### config.mk
export PLATFORM = ihp-sg13g2
export DESIGN_NAME = uart_rx_mmio
export DESIGN_NICKNAME = d
export VERILOG_FILES = /design/src/rtl/uart_rx_mmio.sv
export SDC_FILE = /design/constraint.sdc
export NUM_CORES = 1
export LEC_CHECK = 0
export BUFFER_PORTS_ARGS = -buffer_cell sg13g2_buf_2
export CORE_MARGIN = 20
export CORE_UTILIZATION = 60
export DETAILED_ROUTE_END_ITERATION = 6
export PLACE_DENSITY = 0.95
export REMOVE_ABC_BUFFERS = 1
export SETUP_SLACK_MARGIN = 0.2
export SYNTH_ARGS = -nofsm -noshare
export SYNTH_HDL_FRONTEND = slang
export SYNTH_SLANG_ARGS = --single-unit
export TNS_END_PERCENT = 30
### constraint.sdc
create_clock -name clk -period 3.6 [get_ports clk]
set_input_delay 0.18 -clock clk [delete_from_list [all_inputs] [get_ports clk]]
set_output_delay 0.18 -clock clk [all_outputs]
set_load 0.03 [all_outputs]
### src/rtl/uart_rx_mmio.sv
// rtl/uart_rx_mmio.sv - memory-mapped 8N1 UART receiver with byte FIFO (EXISTS/VALUE window)
// Optional sticky overrun flag: define UART_RX_OVERRUN_FLAG_EN.
module uart_rx_mmio #(
    parameter int CLK_FREQ   = 27_000_000,
    parameter int BAUD_RATE  = 115200,
    parameter int FIFO_DEPTH = 16
) (
    input  logic        clk,
    input  logic        reset,
    input  logic        uart_rx,
    input  logic        req_valid,
    output logic        req_ready,
    input  logic [31:0] req_addr,
    input  logic        req_wen,
    input  logic [31:0] req_wdata,
    output logic        resp_valid,
    output logic [31:0] resp_data
);

    localparam int DIV = CLK_FREQ / BAUD_RATE;
    localparam int CW  = $clog2(DIV);
    localparam int AW  = $clog2(FIFO_DEPTH);
    localparam logic [CW-1:0] CNT_HALF = CW'(DIV / 2 - 1);
    localparam logic [CW-1:0] CNT_FULL = CW'(DIV - 1);

    typedef enum logic [1:0] {S_IDLE, S_START, S_DATA, S_STOP} state_t;

    logic          sync1_q, sync2_q, rx_s;
    state_t        state_q, state_d;
    logic [CW-1:0] cnt_q, cnt_d;
    logic [2:0]    idx_q, idx_d;
    logic [7:0]    shreg_q, shreg_d;
    logic          push;

    logic [7:0]    mem_q [FIFO_DEPTH];
    logic [AW:0]   wptr_q, wptr_d, rptr_q, rptr_d;
    logic          empty, full, do_push, pop;
    logic [7:0]    head;

    logic          req_ready_q, resp_valid_q;
    logic [31:0]   resp_data_q, resp_data_d;
    logic          accept, rd_exists, rd_value;
    logic          ovr_q;

    logic unused_bits;
    assign unused_bits = ^{req_wdata, req_addr[31:4], req_addr[2:0]};

    assign rx_s = sync2_q;

    always_comb begin
        state_d = state_q;
        cnt_d   = cnt_q;
        idx_d   = idx_q;
        shreg_d = shreg_q;
        push    = 1'b0;
        case (state_q)
            S_IDLE: begin
                if (!rx_s) begin
                    state_d = S_START;
                    cnt_d   = '0;
                end
            end
            S_START: begin
                // Mid-bit recheck rejects short low glitches on the idle line.
                if (cnt_q == CNT_HALF) begin
                    cnt_d   = '0;
                    idx_d   = 3'd0;
                    state_d = rx_s ? S_IDLE : S_DATA;
                end else begin
                    cnt_d = cnt_q + CW'(1);
                end
            end
            S_DATA: begin
                if (cnt_q == CNT_FULL) begin
                    cnt_d   = '0;
                    shreg_d = {rx_s, shreg_q[7:1]};
                    if (idx_q == 3'd7) begin
                        state_d = S_STOP;
                    end else begin
                        idx_d = idx_q + 3'd1;
                    end
                end else begin
                    cnt_d = cnt_q + CW'(1);
                end
            end
            S_STOP: begin
                if (cnt_q == CNT_FULL) begin
                    push    = rx_s;
                    state_d = S_IDLE;
                end else begin
                    cnt_d = cnt_q + CW'(1);
                end
            end
            default: state_d = S_IDLE;
        endcase
    end

    assign empty   = (wptr_q == rptr_q);
    assign full    = (wptr_q[AW] != rptr_q[AW]) && (wptr_q[AW-1:0] == rptr_q[AW-1:0]);
    assign head    = mem_q[rptr_q[AW-1:0]];

    assign accept    = req_valid & req_ready_q;
    assign rd_exists = accept & ~req_wen & ~req_addr[3];
    assign rd_value  = accept & ~req_wen & req_addr[3];
    assign pop       = rd_value & ~empty;
    // A pop in the same cycle frees the slot, so a push into a full FIFO survives then.
    assign do_push   = push & (~full | pop);
    assign wptr_d    = do_push ? wptr_q + 1'b1 : wptr_q;
    assign rptr_d    = pop ? rptr_q + 1'b1 : rptr_q;

`ifdef UART_RX_OVERRUN_FLAG_EN
    logic drop, ovr_d;
    assign drop  = push & full & ~pop;
    assign ovr_d = rd_exists ? drop : (ovr_q | drop);
    always_ff @(posedge clk) begin
        if (reset) begin
            ovr_q <= 1'b0;
        end else begin
            ovr_q <= ovr_d;
        end
    end
`else
    assign ovr_q = 1'b0;
`endif

    always_comb begin
        resp_data_d = 32'd0;
        if (rd_exists) begin
            resp_data_d = {30'd0, ovr_q, ~empty};
        end else if (rd_value && !empty) begin
            resp_data_d = {24'd0, head};
        end
    end

    always_ff @(posedge clk) begin
        if (do_push) begin
            mem_q[wptr_q[AW-1:0]] <= shreg_q;
        end
    end

    always_ff @(posedge clk) begin
        if (reset) begin
            sync1_q      <= 1'b1;
            sync2_q      <= 1'b1;
            state_q      <= S_IDLE;
            cnt_q        <= '0;
            idx_q        <= 3'd0;
            shreg_q      <= 8'd0;
            wptr_q       <= '0;
            rptr_q       <= '0;
            req_ready_q  <= 1'b0;
            resp_valid_q <= 1'b0;
            resp_data_q  <= 32'd0;
        end else begin
            sync1_q      <= uart_rx;
            sync2_q      <= sync1_q;
            state_q      <= state_d;
            cnt_q        <= cnt_d;
            idx_q        <= idx_d;
            shreg_q      <= shreg_d;
            wptr_q       <= wptr_d;
            rptr_q       <= rptr_d;
            req_ready_q  <= 1'b1;
            resp_valid_q <= accept;
            resp_data_q  <= resp_data_d;
        end
    end

    assign req_ready  = req_ready_q;
    assign resp_valid = resp_valid_q;
    assign resp_data  = resp_data_q;

endmodule
==> results of run 1 <==
[power groups by stage]
| stage | sequential [mW] | combinational [mW] | clock (mW) |
|---|---|---|---|
| 6_report | 2.64 | 0.0593 | 1.96 |
| 5_1_grt | 2.64 | 0.0664 | 2.06 |
| 4_1_cts | 2.64 | 0.0525 | 1.97 |
| 3_5_place_dp | 2.66 | 0.0511 | 0 |
| 3_3_place_gp | 2.66 | 0.0506 | 0 |
| 2_1_floorplan | 2.66 | 0.0409 | 0 |
[worst paths after layout]
check | endpoint | slack, ps
min | cnt_q[1]$_SDFFE_PP0P_ | 2
min reg2reg | rx_s$_SDFF_PP1_ | 300
max reg2reg | mem_q[7][7]$_DFFE_PP_ | 1440
max | mem_q[7][7]$_DFFE_PP_ | 1440
[worst max-delay path: stages, from the launching register on]
cell	delay, ps
sg13g2_dfrbpq_1	230
sg13g2_nand3b_1	350
sg13g2_nor4_2	260
sg13g2_buf_1	200
sg13g2_nand4_1	730
sg13g2_mux2_1	280
[synthesized netlist by cell type, drive strengths merged (2+ instances only)]
| master | instances |
|---|---|
| a21oi | 28 |
| a22oi | 9 |
| and2 | 2 |
| and4 | 3 |
| buf | 90 |
| dfrbpq | 175 |
| inv | 10 |
| mux2 | 140 |
| mux4 | 31 |
| nand2 | 36 |
| nand2b | 14 |
| nand3 | 13 |
| nand3b | 2 |
| nand4 | 16 |
| nor2 | 32 |
| nor2b | 7 |
| nor3 | 9 |
| nor4 | 6 |
| o21ai | 17 |
| or2 | 6 |
| or3 | 4 |
| or4 | 3 |
| xnor2 | 8 |
| xor2 | 8 |
[timing repair]
| item | in CTS | in global routing |
|---|---|---|
| endpoints found under the hold margin | 2 | 0 |
| setup buffers | 0 | 0 |
| gates resized for setup | 0 | 0 |
| hold buffers | 2 | 0 |
[final cells by class]
class | instances | area, sq um | share of cell area, %
timing repair buffer | 69 | 546 | 3.02
clock inverter | 15 | 81.6 | 0.452
multi-input combinational | 396 | 5870 | 32.5
inverter | 10 | 54.4 | 0.301
clock buffer | 49 | 1500 | 8.32
tie | 199 | 1440 | 7.99
sequential | 175 | 8570 | 47.4
[stage by stage]
step,hold WS (ps),setup slack [ps]
6_report,2.12,1440
5_1_grt,0.907,1240
4_1_cts,4.77,1400
3_5_place_dp,273,1400
3_3_place_gp,270,1470
2_1_floorplan,233,1810
[registers in the layout (all words and copies together), names as in the netlist, named ones only]
name	count
idx_q	3
sync1_q	1
cnt_q	8
state_q	2
mem_q	128
req_ready	1
resp_valid	1
wptr_q	5
resp_data	8
rx_s	1
rptr_q	5
shreg_q	8
[cells by family after synthesis]
kind of cell    after synthesis  share of synthesized area, %
xor+xnor                     16                          1.52
compound gates               55                          3.40
mux                         171                          24.3
simple gates                154                          9.09
other cells                   2                        0.0948
flops                       175                          56.0
buf+inv                     100                          5.62
[layer usage]
| layer | vias up | wire, um | GRT usage [%] | share of wire [%] |
|---|---|---|---|---|
| Metal5 | - | 0 | 0 | 0 |
| Metal4 | 0 | 992 | 0.157 | 3.9 |
| Metal3 | 151 | 10300 | 12.7 | 40 |
| Metal2 | 2453 | 14400 | 23.7 | 56 |
| Metal1 | 2808 | - | - | - |
==> flow_summary.ini, run 1 <==
[status]
run_status = finished with violations
violations = fanout limit

[route]
post_drt_via_cell_ratio = 5.93
route.antenna.remaining_nets = 0
drtIter0Drc = 278
avgRoutedWirePerCell_um = 28.1
aggregate_routed_wire_length_um = 25700
drc = 0
detailedRoute.firstPassIterationCount = 4
vias = 5412

[global_routing]
grtUsageTotal_pct = 8.83
grt_remaining_overflow = 0
global_route_wire_length_before_repair_um = 39600
grt_max_degree = 17
first_global_vias = 5535
antenna_found_initial = 0

[clocking]
cts.sink_count = 175
tritoncts_clock_tree = built
total_clock_buffers_created_by_cts = 49
clockBufferDepth = 3
ctsHtreeMaxLevel = 5
clk_transition_reported_paths_ps = 30
clk_latency_ps = 380
root_buffer = sg13g2_buf_8

[sta]
hold_violations = 0
max_slew_margin_pct = 66.0
unrepaired_setup_endpoints_after_global_routing = false
setup_viol = 0
layout_worst_path_cycle_share_pct = 60.1
skew_ps = 13.8
tightest_slew_ps = 854
drv_fanout = 1
time_the_worst_path_needs_with_i_o_delays_and_setup_ps = 2160
fmax_mhz = 462
setup-tns-final_ps = 0
drv_slew = 0

[finish]
final_layout_size_suffix_gt1_share_pct = 7.34
n_antenna_cell = 0
mostFrequentLayoutCells = sg13g2_dfrbpq_1 (175), sg13g2_tiehi (175), sg13g2_mux2_1 (140)
num-fill-cells = 933
area.growth.synth_to_final_pct = 18.0
finalNetCount = 969
final_cell_area_sq_mm = 0.0181
fin_cells = 913
postLayoutCoreUtil_pct = 73.2

[synthesis]
proportion_of_synthesized_chip_area_in_sequential_cells_pct = 56.0
syn_area_per_cell_sq_um = 22.8
synth_cell_types = 34
synthesis.area_sq_mm = 0.0153
synthTopCellsByArea = sg13g2_dfrbpq_1 (56%), sg13g2_mux2_1 (17%), sg13g2_mux4_1 (7.7%)
synthesized_instance_count = 673
post-synth-top-area-cell = sg13g2_dfrbpq_1
yosys_warnings = 1
yosys_register_bits = 175
area_fraction_of_the_dominant_cell_type_after_synthesis_pct = 56.0
main_synth_ff_type = sg13g2_dfrbpq_1

[worst_setup_path]
critPathKind = reg -> reg
critical_path_start_type = flop
reg2regPathDepth = 5
worst_setup_path_startpoint = cnt_q[1]$_SDFFE_PP0P_
regToRegStartpoint = cnt_q[1]$_SDFFE_PP0P_
crit_arrival_ps = 2410
crit_fanout = 8
critPathRequiredTime_ps = 3850
crit_path_end_kind = flop

[die]
fp.coreArea_sq_mm = 0.0247
io_pins = 103
design.die.area_sq_mm = 0.0399
die-height_um = 200
tap_cells = 0
initial_core_util_pct = 62.0
core.rowCount = 41
die_width_um = 200

[placed_design]
placement.cell_area_sq_mm = 0.0165
routabilityCongestion = 0.484
hpwl_um = 17700
port_buffers = 15
dp_cell_count = 847

[power]
power.internal_mw = 3.97
power.share.switching_pct = 14.6
power.ir.vdd_worst_mv = 3.72
clkPwrFrac_pct = 42.0
p_per_area_mw_per_mm2 = 258
totalPowerFinal_mw = 4.65
total_leakage_power_nw = 547
p_comb_share_pct = 1.3
power.share.sequential_pct = 56.7
net_switching_power_figure_uw = 679

[hold_path]
hold_path_depth = 2
hold_start = reset
hold_path_class = in -> reg

[run]
drv_cap = 0
Note: power is estimated with default switching activity, not from simulation.
==> run 2: changes to the inputs <==
- ABC_AREA: default -> 1
- CORE_UTILIZATION: 60 -> 59
- PLACE_DENSITY: 0.95 -> 0.93
- clock period: 3.6 -> 2.1 ns (I/O delays scaled with it)
==> run 2 against run 1 <==
  * The run still ends with fanout limit unresolved
  * Register-to-register slack got worse by 1200 ps
  * Via count increased by 50%
  * Critical endpoint is now mem_q[14][7]$_DFFE_PP_
  * Core utilization decreased by 1.2 points
  * Synthesized cell count increased by 68%
  * Sequential power increased by 72%
  * Design area increased by 7.8%
==> flow_summary.ini, run 2 <==
[route]
drc = 0
vias = 8093
metal2Wirelength_um = 16600
detailedRoute.firstPassIterationCount = 5
post_drt_via_cell_ratio = 5.76
drtIter0Drc = 593
route.antenna.remaining_nets = 0
detailroute.wirelength.metal3_um = 12800
aggregate_routed_wire_length_um = 32200
avgRoutedWirePerCell_um = 22.9
metal4RoutedLength_um = 2710

[power]
p_per_area_mw_per_mm2 = 416
net_switching_power_figure_mw = 1.25
totalPowerFinal_mw = 8.11
power.internal_mw = 6.86
power.share.sequential_pct = 56.1
power.share.switching_pct = 15.4
total_leakage_power_nw = 598
power.ir.vdd_worst_mv = 6.65
p_comb_share_pct = 2.3
clkPwrFrac_pct = 41.5

[finish]
num-fill-cells = 1166
mostFrequentLayoutCells = sg13g2_nand2_1 (285), sg13g2_dfrbpq_1 (175), sg13g2_tiehi (175)
n_antenna_cell = 0
most_common_cell_after_layout_fill_and_taps_aside = sg13g2_nand2_1
final_layout_size_suffix_gt1_share_pct = 5.91
seqCellArea_sq_mm = 0.00857
area_of_the_multi_input_gates_sq_mm = 0.00637
finalNetCount = 1461
fin_cells = 1405
largest_reg_flops = 128
area.growth.synth_to_final_pct = 18.8

[worst_setup_path]
worst_setup_path_startpoint = cnt_q[7]$_SDFFE_PP0P_
crit_path_end_kind = flop
critPathRequiredTime_ps = 2350
reg2regPathDepth = 10
crit_fanout = 7
critPathKind = reg -> reg
regToRegStartpoint = cnt_q[7]$_SDFFE_PP0P_
crit_arrival_ps = 2090
critical_path_start_type = flop

[die]
io_pins = 103
initial_core_util_pct = 60.6
design.die.area_sq_mm = 0.0427
die_width_um = 207
die-height_um = 207
tap_cells = 0
fp.coreArea_sq_mm = 0.0271
core.rowCount = 43

[placed_design]
hpwl_um = 23600
routabilityCongestion = 0.490
port_buffers = 15
dp_cell_count = 1334

[clocking]
tritoncts_clock_tree = built
cts.sink_count = 175
total_clock_buffers_created_by_cts = 49
ctsHtreeMaxLevel = 5
clockBufferDepth = 3
clk_latency_ps = 380
root_buffer = sg13g2_buf_8
clk_transition_reported_paths_ps = 30

[sta]
fmax_mhz = 543
max_slew_margin_pct = 84.0
layout_worst_path_cycle_share_pct = 87.7
skew_ps = 8.55
drv_fanout = 1
drv_slew = 0
unrepaired_setup_endpoints_after_global_routing = true
hold_violations = 0
time_the_worst_path_needs_with_i_o_delays_and_setup_ps = 1840
tightest_slew_ps = 402
setup_viol = 0

[status]
violations = fanout limit
run_status = finished with violations

[synthesis]
synthTopCellsByArea = sg13g2_dfrbpq_1 (52%), sg13g2_nand2_1 (13%), sg13g2_nand3_1 (9.3%)
post-synth-top-area-cell = sg13g2_dfrbpq_1
yosys_register_bits = 175
proportion_of_synthesized_chip_area_in_sequential_cells_pct = 52.3
synthesis.area_sq_mm = 0.0164
top_cells_by_count_synth = sg13g2_nand2_1 (285), sg13g2_dfrbpq_1 (175), sg13g2_nand3_1 (169), sg13g2_a21oi_1 (87)
syn_area_per_cell_sq_um = 14.5
yosys.cell_count.top_type = sg13g2_nand2_1
synthesized_instance_count = 1130
yosys_warnings = 1
main_synth_ff_type = sg13g2_dfrbpq_1
area_fraction_of_the_dominant_cell_type_after_synthesis_pct = 52.3
synth_cell_types = 30

[global_routing]
grt_remaining_overflow = 0
grtUsageTotal_pct = 10.2
first_global_vias = 7667
grt_max_degree = 17
global_route_wire_length_before_repair_um = 50100
antenna_found_initial = 0

[hold_path]
hold_path_class = in -> reg
hold_path_depth = 5
hold_start = req_addr[3]

[run]
drv_cap = 0
-- run 2: cell types whose count changed in the layout (fill, tap and decap cells not counted), sizes merged, moves of 60 or more --
cell	delta
nand2	+252
nand3	+156
mux2	-139
inv	+74
o21ai	+66
buf	+60
-- run 2: what timing repair did --
action                                  4_1_cts  5_1_grt
setup buffers                                 0        2
hold endpoints to repair                      7        0
gates resized for setup                       0        1
endpoints found under the setup margin        0       37
hold buffers                                  5        0
-- run 2: cells by family (layout without fill, tap and decap cells) --
logic type,count (synthesis),in the layout,synth area share [%]
buffers and inverters,202,280,8.84
other,2,199,0.0885
muxes,1,1,0.111
and+or+nand+nor,565,565,28.1
AOI/OAI and AO/OA,175,175,9.75
DFF,175,175,52.3
xor gates and xnor gates,10,10,0.885
-- run 2: path summary, 6_finish.rpt --
kind,endpoint,slack [ps]
max,mem_q[14][7]$_DFFE_PP_,260
min,rptr_q[1]$_SDFFE_PP0P_,160
max reg2reg,mem_q[14][7]$_DFFE_PP_,260
min reg2reg,rx_s$_SDFF_PP1_,280
-- run 2: layout make-up --
type,instances,area share [%]
inverters,84,2.36
flip-flops and latches,175,44.0
clock buffers,49,7.72
tie cells,199,7.41
multi-input cells,751,32.7
clock inverters,15,0.419
repair buffers,132,5.40
-- run 2: critical path, stage by stage, from the launching register on --
cell,delay (ps)
sg13g2_dfrbpq_1,190
sg13g2_inv_2,50
sg13g2_nor4_2,160
sg13g2_nand3b_1,150
sg13g2_nand2b_1,310
sg13g2_nor2_2,230
sg13g2_buf_2,180
sg13g2_nand3_1,160
sg13g2_buf_1,180
sg13g2_nand2_1,60
sg13g2_nand2_1,60
-- run 2: through the flow --
step	hold WS, ps	util (%)	instance area, sq um	worst slack, ps	TNS (ps)
final	162	72.0	19500	259	0
after global routing	169	72.0	19500	123	0
after CTS	126	71.9	19500	224	0
after detailed placement	265	65.7	17800	304	0
after global placement	255	65.7	17800	390	0
after floorplan	158	-	16800	-72.9	-365
-- run 2: per-layer routing --
layer / part of all wire [%] / track usage, % / up-vias
Metal4: 8.4 / 0.745 / 7
Metal5: 0.17 / 0 / -
Metal3: 40 / 14.6 / 421
Metal1: - / - / 4129
Metal2: 52 / 26.9 / 3536
-- run 2: power groups by stage --
stage                     clock, mW  combinational (mW)  sequential [mW]
after floorplan                   0               0.140             4.59
after global placement            0               0.166             4.59
after global routing           3.54               0.215             4.55
final                          3.37               0.191             4.55
after CTS                      3.38               0.180             4.55
after detailed placement          0               0.173             4.59
